File: config.mk
export PLATFORM = asap7
export DESIGN_NAME = mac_accumulator
export DESIGN_NICKNAME = d
export VERILOG_FILES = /design/src/rtl/mac_accumulator.sv
export SDC_FILE = /design/constraint.sdc
export NUM_CORES = 1
export LEC_CHECK = 0
export BUFFER_PORTS_ARGS = -buffer_cell BUFx2_ASAP7_75t_R
export CORE_MARGIN = 1
export CORE_UTILIZATION = 50
export CORNER = WC
export DETAILED_ROUTE_END_ITERATION = 10
export GPL_TIMING_DRIVEN = 0
export PLACE_DENSITY = 0.71
export SETUP_SLACK_MARGIN = 15.0
export SLEW_MARGIN = 15
export SYNTH_ARGS = -nofsm -noshare
export SYNTH_HDL_FRONTEND = slang
export SYNTH_SLANG_ARGS = --single-unit
File: constraint.sdc
# times in ps, capacitances in fF
create_clock -name clk -period 2080 [get_ports clk]
set_input_delay 416 -clock clk [delete_from_list [all_inputs] [get_ports clk]]
set_output_delay 416 -clock clk [all_outputs]
set_load 1 [all_outputs]
File: src/rtl/mac_accumulator.sv
// Signed, saturating dot-product accumulator fed by the pipelined Booth multiplier.
// A valid pipeline tracks in-flight products; each vector sum is presented on a valid/ready port.
module mac_accumulator #(
  parameter int WIDTH       = 8,
  parameter int ACC_WIDTH   = 24,
  parameter int COUNT_WIDTH = 8,
  parameter int MUL_LATENCY = 2
) (
  input  logic                        clk,
  input  logic                        rst,
  input  logic                        in_valid,
  output logic                        in_ready,
  input  logic [COUNT_WIDTH-1:0]      len,
  input  logic signed [2*WIDTH-1:0]   mul2acc,
  output logic                        out_valid,
  input  logic                        out_ready,
  output logic signed [ACC_WIDTH-1:0] out_acc,
  output logic                        out_ovf
);

  typedef enum logic [1:0] {
    S_IDLE,
    S_RUN,
    S_HOLD
  } state_t;

  localparam logic signed [ACC_WIDTH-1:0] ACC_MAX = {1'b0, {(ACC_WIDTH-1){1'b1}}};
  localparam logic signed [ACC_WIDTH-1:0] ACC_MIN = {1'b1, {(ACC_WIDTH-1){1'b0}}};
  localparam logic [COUNT_WIDTH-1:0]      CNT_ONE = COUNT_WIDTH'(1);

  state_t                       r_state;
  logic [COUNT_WIDTH-1:0]       r_len_q;
  logic [COUNT_WIDTH-1:0]       r_iss_cnt;
  logic [COUNT_WIDTH-1:0]       r_rcv_cnt;
  logic [MUL_LATENCY-1:0]       r_vpipe;
  logic signed [ACC_WIDTH-1:0]  r_acc;
  logic                         r_ovf;
  logic                         r_in_ready;
  logic                         r_out_valid;

  logic                         w_issue;
  logic                         w_pv;
  logic [COUNT_WIDTH-1:0]       w_len_eff;
  logic [COUNT_WIDTH-1:0]       w_iss_next;
  logic signed [ACC_WIDTH:0]    w_sum;
  logic                         w_sat;
  logic signed [ACC_WIDTH-1:0]  w_acc_next;

  assign w_issue    = in_valid && r_in_ready;
  assign w_pv       = r_vpipe[MUL_LATENCY-1];
  assign w_len_eff  = (len == '0) ? CNT_ONE : len;
  assign w_iss_next = r_iss_cnt + CNT_ONE;

  // Both operands fit in ACC_WIDTH bits, so the ACC_WIDTH+1 sum is exact and a
  // mismatch of its top two bits means the result left the signed range.
  assign w_sum      = {r_acc[ACC_WIDTH-1], r_acc}
                    + {{(ACC_WIDTH+1-2*WIDTH){mul2acc[2*WIDTH-1]}}, mul2acc};
  assign w_sat      = w_sum[ACC_WIDTH] ^ w_sum[ACC_WIDTH-1];
  assign w_acc_next = !w_sat          ? w_sum[ACC_WIDTH-1:0] :
                      w_sum[ACC_WIDTH] ? ACC_MIN : ACC_MAX;

  // NOTE: rst is synchronous and clears every state bit, including the valid
  // pipeline, so products already inside the multiplier are simply dropped.
  always_ff @(posedge clk) begin
    if (rst) begin
      r_vpipe <= '0;
    end else begin
      r_vpipe[0] <= w_issue;
      for (int k = 1; k < MUL_LATENCY; k++) begin
        r_vpipe[k] <= r_vpipe[k-1];
      end
    end
  end

  // NOTE: non-blocking assignments make every register read its pre-edge value,
  // so the order of statements inside the block does not change behaviour.
  always_ff @(posedge clk) begin
    if (rst) begin
      r_state     <= S_IDLE;
      r_len_q     <= '0;
      r_iss_cnt   <= '0;
      r_rcv_cnt   <= '0;
      r_acc       <= '0;
      r_ovf       <= 1'b0;
      r_in_ready  <= 1'b1;
      r_out_valid <= 1'b0;
    end else begin
      unique case (r_state)
        S_IDLE: begin
          if (w_issue) begin
            r_state    <= S_RUN;
            r_len_q    <= w_len_eff;
            r_iss_cnt  <= CNT_ONE;
            r_in_ready <= (CNT_ONE < w_len_eff);
          end
        end

        S_RUN: begin
          if (w_issue) begin
            r_iss_cnt  <= w_iss_next;
            r_in_ready <= (w_iss_next < r_len_q);
          end
          if (w_pv) begin
            r_acc     <= w_acc_next;
            r_ovf     <= r_ovf | w_sat;
            r_rcv_cnt <= r_rcv_cnt + CNT_ONE;
            if (r_rcv_cnt == r_len_q - CNT_ONE) begin
              r_state     <= S_HOLD;
              r_out_valid <= 1'b1;
              r_in_ready  <= 1'b0;
            end
          end
        end

        S_HOLD: begin
          if (out_ready) begin
            r_state     <= S_IDLE;
            r_acc       <= '0;
            r_ovf       <= 1'b0;
            r_iss_cnt   <= '0;
            r_rcv_cnt   <= '0;
            r_out_valid <= 1'b0;
            r_in_ready  <= 1'b1;
          end
        end

        default: begin
          r_state     <= S_IDLE;
          r_in_ready  <= 1'b1;
          r_out_valid <= 1'b0;
        end
      endcase
    end
  end

  assign in_ready  = r_in_ready;
  assign out_valid = r_out_valid;
  assign out_acc   = r_acc;
  assign out_ovf   = r_ovf;

endmodule
* Word level (Yosys, flattened, before mapping)
Index checks and enable logic that the tools add are counted.
** Cells by class
- Equal/unequal tests :: 8
- Multiplexer cells :: 29
- Shift operators :: 0
- Add/sub/neg operators :: 4
- Reduce and logical (&&, ||, !) cells :: 11
- Bitwise gates (word level) :: 3
- Multiply operators :: 0
- Magnitude comparators :: 2
- Divide/modulo/power cells :: 0
** Operators with widths (number)
- $mux 24 :: 4
- $pmux 24 s2 :: 1
- $mux 8 :: 5
- $add 24x16->25 :: 1
- $pmux 8 s3 :: 1
- $add 8x1->8 const B :: 2
- $pmux 8 s2 :: 1
- $reduce_and 4->1 :: 3
- $ne 2x2->1 const B :: 5
- $mux 1 :: 9
- $eq 8x8->1 :: 1
- $logic_not 8->1 :: 1
- $lt 1x8->1 const A :: 1
- $lt 8x8->1 :: 1
- $mux 2 :: 4
- $sub 8x1->8 const B :: 1
- $pmux 1 s3 :: 2
- $pmux 2 s3 :: 1
- $reduce_and 2->1 :: 2
- $reduce_and 3->1 :: 1
- $reduce_bool 3->1 :: 1
- $eq 2x1->1 const B :: 1
- $eq 2x2->1 const B :: 1
- $logic_not 2->1 :: 1
- 6 further kinds :: 6
** Word-level totals
- Input port bits :: 28
- Register bits :: 55
- Output and inout port bits :: 27
- Memories kept :: 0
- RAM bits :: 0
- Logic and storage cells :: 66
- Latch bits :: 0
- Bits in read-only memories :: 0

* Logic depth before layout (Yosys ltp)
Gate-level depths: netlist (run 1).
- Depth after elaboration :: 6
- Depth in mapped cells :: 19
- Mapped depth without buffers :: 16

* Worst setup path before layout (run 1)
No wires, ideal clock.
- Path type :: input-to-reg
- From :: input mul2acc[3]
- To :: register r_acc[9] (netlist: out_acc[9])
- Path buffers :: 1
- Arrival time :: 1269.3 ps
- Required time :: 2050.0 ps
- Setup time :: 30.0 ps
- Cell stages on the path :: 17
- Slack :: 780.7 ps
- Cell sequence :: XNOR2x1 -> OA21x2 -> OA211x2 -> OA31x2 -> OA211x2 -> AOI211x1 -> OR3x1 -> OR4x1 -> AO22x1 -> FAx1 -> XNOR2x2 -> OR3x1 -> BUFx3 -> INVx1 -> NAND3x1 -> OA211x2 -> NOR2x1
** On the way
- Longest elaborated chain between the ends :: 5
- Elaborated cells between the ends (all ways) :: 6
- Classes of those cells :: add/sub (1); mux (4); bitwise (1)
** RTL lines
- start, declared :: line 14 : input logic signed [2*WIDTH-1:0] mul2acc,
- $add 24x16->25 (*) :: line 57 : + {{(ACC_WIDTH+1-2*WIDTH){mul2acc[2*WIDTH-1]}}, mul2acc};
- $mux 24 / $xor 1x1->1 (equally long branches) :: line 60, 58
- $mux 24 (*) :: line 59 : assign w_acc_next = !w_sat ? w_sum[ACC_WIDTH-1:0] :
- $mux 24 (*) :: line 103 : if (w_pv) begin
- $pmux 24 s2 (*) :: line 88 : unique case (r_state)
- end signal, assigned :: line 104 : r_acc <= w_acc_next;
- end, declared :: line 36 : logic signed [ACC_WIDTH-1:0] r_acc;
Mark *: on every way between the ends. The rest lies on a longest branch, timed or not. The select of a mux whose other input is x is not followed.
A chain may end at the register's enable or synchronous reset.

* Final worst setup path (run 1)
- From :: input mul2acc[3]
- To :: register r_acc[8] (netlist: out_acc[8])
Same word-level chain as after synthesis.

==> results of run 1 <==
-- worst reg2reg max path, delay by kind of cell, from the launching register on --
| family | cells | stage delay (ps) |
|---|---|---|
| AOI/OAI and AO/OA | 7 | 325 |
| xor gates and xnor gates | 2 | 152 |
| adders and majority gates | 1 | 189 |
| buffers and inverters | 2 | 92 |
| DFF | 1 | 109 |
| and+or+nand+nor | 5 | 216 |
-- layout by cell type (no fill, tap or decap), drive strengths merged, types with 8 or more instances in the layout --
cell type / n
DFFHQN: 55
OA21: 56
AND4: 8
XNOR2: 39
INV: 64
BUF: 100
AO22: 10
AO21: 30
OR3: 26
OR2: 15
AND2: 32
AOI21: 9
OA211: 28
OR4: 8
NOR2: 34
OAI21: 16
NAND2: 45
AND3: 33
-- routing by layer --
metal	share of wire (%)	vias up
M7	0	-
M2	42	2960
M1	-	2193
M4	7.5	38
M6	0	0
M3	47	252
M5	2.8	0
-- through the flow --
stage | hold slack, ps | total power [mW]
after floorplan | 71.70 | 0.04339
after global placement | 72.43 | 0.04636
after detailed placement | 74.42 | 0.04661
after CTS | 75.05 | 0.05927
after global routing | 77.33 | 0.06108
final | 74.74 | 0.05902
-- cell type report --
class / count / area, sq um
Timing Repair Buffer: 54 / 3.937
Buffer: 41 / 3.164
Clock inverter: 3 / 0.7436
Tap cell: 86 / 2.508
Multi-Input combinational cell: 445 / 49.08
Inverter: 63 / 2.974
Fill cell: 780 / 58.98
Sequential cell: 55 / 16.04
Clock buffer: 5 / 0.5103
-- flip-flops by register name, indices dropped and copies added (netlist names) --
name,cells
in_ready,1
out_acc,24
out_ovf,1
out_valid,1
r_iss_cnt,8
r_len_q,8
r_rcv_cnt,8
r_state,2
r_vpipe,2
-- worst min-delay path by stage --
stage	depth (start not counted)	to	slack, ps
after floorplan	1	r_vpipe[1]	72
after global placement	1	r_vpipe[1]	72
after detailed placement	1	r_vpipe[1]	74
after CTS	1	r_vpipe[1]	75
after global routing	1	r_vpipe[1]	77
final	1	r_vpipe[1]	75
-- kinds of logic (layout without fill, tap and decap cells) --
family          after synthesis  in the layout
buf+inv                     104            166
compound gates              180            180
simple gates                212            212
flops                        55             55
xor+xnor                     45             45
fa+ha+maj                     8              8
-- power breakdown --
group	switching (mW)	internal, mW	total [mW]
Sequential	0.000863	0.0256	0.0266
Combinational	0.00867	0.00938	0.0190
Clock	0.00909	0.00431	0.0134
Total	0.0186	0.0393	0.0590
==> flow_metrics.py, run 1 <==
metrics = {
    "drt": {
        "wl_per_cell_um": 1.931,
        "drc_errors": 0,
        "wl_m4_um": 109,
        "m2Wirelength_um": 614,
        "via_per_inst": 7.238,
        "drt_iter0_markers": 98,
        "dr.pass1.iters": 3,
        "drt_wl_total_mm": 1.452,
        "via_count": 5443,
        "drtAntennaViolNets": 0,
        "wl_m3_um": 687,
    },
    "placement": {
        "gp_congestion": 0.5595,
        "place_inst": 744,
        "portBuffers": 54,
        "dp_slack_ps": 648.5,
        "hpwlAfterDp_mm": 1.157,
        "dpl_cell_area_sq_um": 77.70,
    },
    "synthesis": {
        "async_flop_share_pct": 0,
        "syn-num-nets": 634,
        "yosysTopAreaCellShare_pct": 22.51,
        "syn_inst": 604,
        "synth.avg_cell_area_sq_um": 0.1180,
        "synth-xor-area-share_pct": 10.19,
        "synth-adder-area-share_pct": 1.678,
        "yosys.area_share.simple_pct": 27.54,
        "ys_warn_count": 1,
        "syn_area_sq_um": 71.25,
        "ys_top_cells_by_count": "OA21x2, DFFHQNx1, INVx1",
        "seq_area_frac_synth_pct": 22.51,
        "synth_area_leaders": "DFFHQNx1, XNOR2x2, OA21x2, NAND2x1, OA211x2",
        "synth.most_common_cell": "OA21x2",
        "synth_ff_type": "DFFHQNx1",
        "ys_ff_latch": 55,
        "synth_top_cell_by_area": "DFFHQNx1",
        "synth_comb_area_leader": "compound AO/OA/AOI/OAI gates",
        "synth_compound_area_share_pct": 29.47,
        "ys_types": 43,
    },
    "worst_setup_path": {
        "cp.arrival_ps": 1412,
        "r2r_slack_ps": 982,
        "r2r_cells": 17,
        "worstPathMaxFanout": 10,
        "criticalPathCategory": "input pin to register",
        "cp_cell_sequence": "BUFx2 > XNOR2x1 > OA21x2 > OA211x2 > OA31x2 > OA211x2 > AOI211x1 > OR3x1 > OR4x1 > AO22x1 > FAx1 > XNOR2x2 > OR3x1 > BUFx3 > INVx1 > NAND3x1 > OA211x2 > NOR2x1",
        "crit_path_end": "out_acc[8]",
        "cp_slowest_cell": "FAx1",
        "regToRegStartpoint": "out_acc[3]",
        "crit_cells": 18,
        "critPathMaxStageDelay_ps": 188,
        "critPathLaunch": "mul2acc[3]",
        "crit_buf_inv": 3,
        "critPathRequiredTime_ps": 2149,
        "cp_top_family": "compound AO/OA/AOI/OAI gates",
        "worstSetupEndpointType": "register",
        "worstReg2RegEnd": "out_acc[8]",
        "critPathMostFrequentCell": "OA211x2",
        "worst_setup_path_start_kind": "input pin",
    },
    "cells_and_area": {
        "drive_above_1_share_pct": 45.80,
        "final_area_sq_um": 78.95,
        "finish.utilization_pct": 57.24,
        "final_cells": 752,
        "diodes": 0,
        "fin_nets": 695,
        "area_delta_synth_final_pct": 10.80,
    },
    "power_and_ir_drop": {
        "leakage_nw": 1062,
        "power_density_nw_per_um2": 747.5,
        "vdd_drop_max_mv": 0.3187,
    },
    "flow_run": {
        "max_cap_viol_count": 0,
    },
    "timing": {
        "slew_headroom_pct": 17.19,
        "worst_slew_pin_slew_ps": 265.0,
        "fin_ws_ps": 737.5,
        "final.setup_skew_ps": 8.006,
        "setup_viol_count_final": 0,
        "fin_crit_sh_pct": 64.54,
        "hold_violations": 0,
        "min_period_ps": 1342,
        "fmax_mhz": 744.9,
        "setup_tns_ps": 0,
        "rsz0062_at_grt": "false",
        "maxSlewViolCount": 0,
    },
    "cts": {
        "cts_buffers": 5,
        "clk_latency_ps": 92,
        "cts.clk_slew.worst_paths_ps": 51,
        "clock_path_buffers": 2,
        "cts-root-buf": "BUFx4",
        "cts_setup_buffers": 0,
        "ctsHoldBuffers": 0,
        "cts.sinks": 55,
        "cts_tree": "done",
        "cts_max_level": 2,
        "cts_resized": 0,
    },
    "floorplan": {
        "num_rows": 43,
        "start_util_pct": 51.66,
        "die_area_sq_um": 194.2,
        "design.core.area_sq_um": 137.9,
        "die_w_um": 13.94,
        "ios": 55,
        "dieHeight_um": 13.94,
    },
    "global_routing": {
        "m2_usage_pct": 22.39,
        "track_usage_pct": 9.297,
        "grt_max_degree": 20,
        "grt_first_pass_wirelength_mm": 2.371,
        "m3_usage_pct": 18.16,
        "grt_overflow": 0,
        "grt_pass1_vias": 5148,
        "grt_util_m4_pct": 2.072,
        "gr-max-usage-layer": "M2",
    },
    "hold_path": {
        "hold_path_startpoint": "r_vpipe[0]",
        "min_path_type": "register to register",
    },
    "status": {
        "status": "finished, final reports clean",
    },
}
No activity file was read; power rests on OpenSTA's default activity.
==> inputs of run 2 (changes only) <==
--- a/config.mk
+++ b/config.mk
@@ -5,6 +5,7 @@
 export SDC_FILE = /design/constraint.sdc
 export NUM_CORES = 1
 export LEC_CHECK = 0
+export ABC_AREA = 1
 export BUFFER_PORTS_ARGS = -buffer_cell BUFx2_ASAP7_75t_R
 export CORE_MARGIN = 1
 export CORE_UTILIZATION = 50
==> constraint.sdc (replaced) <==
# times in ps, capacitances in fF
create_clock -name clk -period 1400 [get_ports clk]
set_input_delay 280 -clock clk [delete_from_list [all_inputs] [get_ports clk]]
set_output_delay 280 -clock clk [all_outputs]
set_load 1 [all_outputs]
==> run 2 against run 1 <==
Register-to-register slack lost 430 ps. Sequential power rose by 50%. Final area down 2.4%. Total power up 49%. Core utilization down 0.88 points. Final cell count rose by 1.3%. Flip-flop and latch count did not move. Hold slack lost 7.2 ps. Largest cell class unchanged. Non-clock buffer count down 20. Clock-buffer cell count is 2 higher.
==> flow_metrics.py, run 2 <==
metrics = {
    "placement": {
        "portBuffers": 54,
        "dpl_cell_area_sq_um": 76.12,
        "dp_slack_ps": 340.5,
        "hpwlAfterDp_mm": 1.066,
        "gp_congestion": 0.5484,
    },
    "floorplan": {
        "die_area_sq_um": 190.6,
        "design.core.area_sq_um": 136.7,
        "die_w_um": 13.80,
        "ios": 55,
        "num_rows": 43,
        "dieHeight_um": 13.80,
        "start_util_pct": 50.98,
    },
    "worst_setup_path": {
        "worstPathMaxFanout": 9,
        "critPathRequiredTime_ps": 1469,
        "critPathMaxStageDelay_ps": 94,
        "critPathMostFrequentCell": "NAND2x2",
        "cp_cell_sequence": "BUFx2 > INVx2 > NAND2x1 > NAND2x2 > INVx2 > AO21x2 > NAND2x2 > NAND2x2 > NAND2x2 > AOI21x1 > OA21x2 > AOI21x1 > FAx1 > NOR2x1 > NOR2x1 > INVx2 > AOI21x1 > OA21x2 > OA21x2",
        "cp.arrival_ps": 1026,
        "criticalPathCategory": "input pin to register",
        "worstSetupEndpointType": "register",
        "worst_setup_path_start_kind": "input pin",
        "cp_slowest_cell": "FAx1",
    },
    "cts": {
        "clk_latency_ps": 89,
        "cts_tree": "done",
        "cts.sinks": 55,
        "cts_buffers": 5,
        "cts_setup_buffers": 0,
        "cts_resized": 0,
        "cts_max_level": 2,
        "cts.clk_slew.worst_paths_ps": 45,
        "clock_path_buffers": 2,
        "ctsHoldBuffers": 0,
        "cts-root-buf": "BUFx4",
    },
    "cells_and_area": {
        "drive_above_1_share_pct": 40.68,
        "final_common_cell": "INVx1",
        "fin_nets": 705,
        "finish.utilization_pct": 56.36,
        "mostFrequentLayoutCells": "INVx1, BUFx2, OA21x2",
        "diodes": 0,
        "largest_reg_flops": 24,
        "final_area_sq_um": 77.03,
        "area_delta_synth_final_pct": 10.55,
    },
    "drt": {
        "drt_iter0_markers": 59,
        "drtAntennaViolNets": 0,
        "via_count": 4869,
        "via_per_inst": 6.390,
        "dr.pass1.iters": 3,
        "drc_errors": 0,
        "drt_wl_total_mm": 1.295,
        "wl_per_cell_um": 1.699,
    },
    "timing": {
        "fmax_mhz": 1045,
        "holdWs_ps": 67.57,
        "setup_tns_ps": 0,
        "final.setup_skew_ps": 6.738,
        "fin_crit_sh_pct": 68.37,
        "hold_violations": 0,
        "setup_viol_count_final": 0,
        "maxSlewViolCount": 0,
        "fin_ws_ps": 442.9,
        "rsz0062_at_grt": "false",
        "worst_slew_pin_slew_ps": 179.4,
        "slew_headroom_pct": 43.93,
        "min_period_ps": 957.1,
    },
    "synthesis": {
        "ys_top_cells_by_count": "INVx1, OA21x2, DFFHQNx1",
        "synth_comb_area_leader": "compound AO/OA/AOI/OAI gates",
        "ys_ff_latch": 55,
        "syn_area_sq_um": 69.68,
        "ys_warn_count": 1,
        "seq_area_frac_synth_pct": 23.02,
        "syn_inst": 614,
        "async_flop_share_pct": 0,
        "synth_compound_area_share_pct": 29.73,
        "synth.most_common_cell": "INVx1",
        "yosys.area_share.simple_pct": 26.47,
        "synth_top_cell_by_area": "DFFHQNx1",
        "synth-adder-area-share_pct": 1.716,
        "yosysTopAreaCellShare_pct": 23.02,
        "synth.avg_cell_area_sq_um": 0.1135,
        "synth_ff_type": "DFFHQNx1",
        "syn-num-nets": 644,
        "synth_area_leaders": "DFFHQNx1, AOI21x1, OA21x2, INVx1, AND2x2",
        "synth-xor-area-share_pct": 8.684,
        "ys_types": 41,
    },
    "hold_path": {
        "min_path_type": "register to register",
    },
    "power_and_ir_drop": {
        "power_density_nw_per_um2": 1140,
        "leakage_nw": 1047,
        "vdd_drop_max_mv": 0.5460,
    },
    "global_routing": {
        "grt_overflow": 0,
        "grt_max_degree": 17,
        "track_usage_pct": 8.508,
        "grt_pass1_vias": 4805,
        "grt_first_pass_wirelength_mm": 2.131,
    },
    "status": {
        "status": "finished, final reports clean",
    },
    "flow_run": {
        "max_cap_viol_count": 0,
    },
}
-- run 2: through the flow --
step / std cells / power [mW]
floorplan: 614 / 0.06421
global placement: 754 / 0.06819
detailed placement: 754 / 0.06846
CTS: 762 / 0.08836
global route: 762 / 0.09081
finish: 762 / 0.08782
-- run 2: kinds of logic (layout without fill, tap and decap cells) --
kind of cell / Yosys count / after routing
AOI/OAI and AO/OA: 191 / 191
DFF: 55 / 55
buffers and inverters: 141 / 203
xor gates and xnor gates: 37 / 37
and+or+nand+nor: 182 / 182
adders and majority gates: 8 / 8
-- run 2: power breakdown --
part / internal, mW / leakage [nW] / switching [mW] / total (mW)
clock: 0.00870 / 15.4 / 0.0123 / 0.0210
sequential: 0.0383 / 143 / 0.00147 / 0.0400
combinational: 0.0122 / 888 / 0.0138 / 0.0269
total: 0.0592 / 1050 / 0.0275 / 0.0878
-- run 2: layout make-up --
type / instances / area, sq um
repair buffers: 54 / 3.937
plain buffers: 21 / 1.618
multi-input cells: 418 / 46.41
flip-flops and latches: 55 / 16.04
clock inverters: 1 / 0.07290
well taps: 86 / 2.508
inverters: 120 / 5.613
fillers: 754 / 59.65
clock buffers: 7 / 0.8311
-- run 2: per-layer routing --
| metal | global-route usage, % | wire length, um | vias to the layer above |
|---|---|---|---|
| M1 | - | - | 2064 |
| M2 | 17.27 | 494 | 2610 |
| M3 | 19.41 | 696 | 155 |
| M4 | 2.185 | 67 | 40 |
| M5 | 2.086 | 37 | 0 |
| M6 | 0 | 0 | 0 |
| M7 | 0 | 0 | - |
-- run 2: worst paths after layout --
check | cells after the start | from | endpoint | slack [ps]
max reg2reg | 17 | out_acc[2] | out_acc[12] | 554
min | 1 | r_vpipe[0] | r_vpipe[1] | 68
max | 19 | mul2acc[2] | out_acc[12] | 443
min reg2reg | 1 | r_vpipe[0] | r_vpipe[1] | 68
-- run 2: critical path, delay by kind of cell --
family	cells	cell delay [ps]
adders and majority gates	1	94
buffers and inverters	4	137
AOI/OAI and AO/OA	7	236
and+or+nand+nor	7	272
==> inputs of run 3 (changes only) <==
--- a/config.mk
+++ b/config.mk
@@ -5,7 +5,7 @@
 export SDC_FILE = /design/constraint.sdc
 export NUM_CORES = 1
 export LEC_CHECK = 0
-export ABC_AREA = 1
+export ABC_AREA = 0
 export BUFFER_PORTS_ARGS = -buffer_cell BUFx2_ASAP7_75t_R
 export CORE_MARGIN = 1
 export CORE_UTILIZATION = 50
==> constraint.sdc (replaced) <==
# times in ps, capacitances in fF
create_clock -name clk -period 990 [get_ports clk]
set_input_delay 198 -clock clk [delete_from_list [all_inputs] [get_ports clk]]
set_output_delay 198 -clock clk [all_outputs]
set_load 1 [all_outputs]
==> run 3 against run 2 <==
Clock-buffer cell count decreased by 1. Clock skew is 0.27 ps higher. Via count grew 12%. Final area rose by 3.0%. Flip-flop and latch count is the same. Setup slack got worse by 400 ps.
==> flow_metrics.py, run 3 (synthesis results as in run 1) <==
metrics = {
    "placement": {
        "place_inst": 744,
        "dp_slack_ps": -169.4,
        "gp_congestion": 0.5602,
        "portBuffers": 54,
        "dpl_cell_area_sq_um": 77.84,
        "hpwlAfterDp_mm": 1.161,
    },
    "cells_and_area": {
        "drive_above_1_share_pct": 46.26,
        "fillerInstances": 756,
        "largest_reg_flops": 24,
        "fin_nets": 697,
        "mostFrequentLayoutCells": "BUFx2, OA21x2, DFFHQNx1",
        "final_common_cell": "BUFx2",
        "area_delta_synth_final_pct": 11.40,
        "final_cells": 754,
        "multi_input_area_sq_um": 49.09,
        "final_area_sq_um": 79.37,
        "ff_latch_area_sq_um": 16.04,
        "diodes": 0,
    },
    "timing": {
        "fin_ws_ps": 42.33,
        "rsz0062_at_grt": "false",
        "maxSlewViolCount": 0,
        "final.setup_skew_ps": 7.010,
        "fmax_mhz": 1055,
        "setup_viol_count_final": 0,
        "worst_slew_pin_slew_ps": 115.1,
        "holdWs_ps": 68.19,
        "hold_violations": 0,
        "slew_headroom_pct": 64.02,
        "min_period_ps": 947.7,
        "fin_crit_sh_pct": 95.72,
    },
    "drt": {
        "wl_per_cell_um": 1.935,
        "via_count": 5477,
        "drt_wl_total_mm": 1.459,
        "drc_errors": 0,
        "drt_iter0_markers": 134,
        "drtAntennaViolNets": 0,
        "via_per_inst": 7.264,
        "dr.pass1.iters": 4,
    },
    "worst_setup_path": {
        "cp_slowest_cell": "OR3x1",
        "worstPathMaxFanout": 10,
        "worstSetupEndpointType": "register",
        "criticalPathCategory": "input pin to register",
        "cp_top_family": "compound AO/OA/AOI/OAI gates",
        "critPathLaunch": "mul2acc[3]",
        "worst_setup_path_start_kind": "input pin",
        "cp.arrival_ps": 1016,
        "crit_buf_inv": 3,
        "critPathRequiredTime_ps": 1058,
        "cp_cell_sequence": "BUFx2 > XNOR2x1 > OA21x2 > OA211x2 > OA31x2 > OA211x2 > AOI211x1 > OR3x1 > OR4x1 > AO22x2 > FAx1 > BUFx2 > XNOR2x2 > OR3x1 > BUFx6f > OR3x1 > OA211x2 > NOR2x1",
        "critPathMaxStageDelay_ps": 67,
        "regToRegStartpoint": "out_acc[3]",
    },
    "power_and_ir_drop": {
        "power_density_nw_per_um2": 1646,
        "vdd_drop_max_mv": 0.7270,
        "fin_total_pwr_mw": 0.1306,
        "leakage_nw": 1081,
    },
    "cts": {
        "cts_buffers": 5,
        "cts_max_level": 2,
        "cts.sinks": 55,
        "cts_setup_buffers": 2,
        "cts.clk_slew.worst_paths_ps": 51,
        "cts-root-buf": "BUFx4",
        "cts_resized": 0,
        "ctsHoldBuffers": 0,
        "clk_latency_ps": 91,
        "clock_path_buffers": 2,
        "cts_tree": "done",
    },
    "floorplan": {
        "die_area_sq_um": 194.2,
        "num_rows": 43,
        "dieHeight_um": 13.94,
        "design.core.area_sq_um": 137.9,
        "ios": 55,
        "die_w_um": 13.94,
        "start_util_pct": 51.66,
    },
    "status": {
        "status": "finished, final reports clean",
    },
    "global_routing": {
        "grt_first_pass_wirelength_mm": 2.375,
        "track_usage_pct": 9.329,
        "grt_max_degree": 20,
        "grt_pass1_vias": 5124,
        "grt_overflow": 0,
    },
    "hold_path": {
        "hold_path_startpoint": "r_vpipe[0]",
        "min_path_type": "register to register",
    },
    "flow_run": {
        "max_cap_viol_count": 0,
    },
}
==> run 3: per-layer routing <==
| layer | routed length [um] | GRT usage, % | vias to the layer above |
|---|---|---|---|
| M1 | - | - | 2199 |
| M2 | 607 | 22.34 | 2960 |
| M3 | 700 | 18.62 | 278 |
| M4 | 115 | 2.052 | 40 |
| M5 | 36 | 2.162 | 0 |
| M6 | 0 | 0 | 0 |
| M7 | 0 | 0 | - |
==> run 3: area by class of cell <==
class | count | area share (%)
multi-input combinational | 445 | 61.85
sequential | 55 | 20.21
timing repair buffer | 56 | 5.162
buffer | 41 | 4.096
inverter | 63 | 3.802
tap | 86 | 3.159
clock buffer | 6 | 1.194
clock inverter | 2 | 0.5327
==> run 3: stage by stage <==
stage / utilization, % / TNS (ps)
6_report: 57.55 / 0
5_1_grt: 57.55 / 0
4_1_cts: 57.55 / 0
3_5_place_dp: 56.44 / -2645
3_3_place_gp: 56.44 / -2485
2_1_floorplan: - / -187.2
==> run 3: where the power goes <==
group | switching, mW | internal (mW)
registers | 0.00181 | 0.0539
clock network | 0.0191 | 0.0166
logic | 0.0183 | 0.0199
==> run 3: worst paths after layout <==
kind | to | slack [ps] | depth (start not counted)
worst min register to register | r_vpipe[1] | 68 | 1
worst min-delay path | r_vpipe[1] | 68 | 1
worst max register to register | out_acc[0] | 70 | 17
worst max-delay path | out_acc[0] | 42 | 18
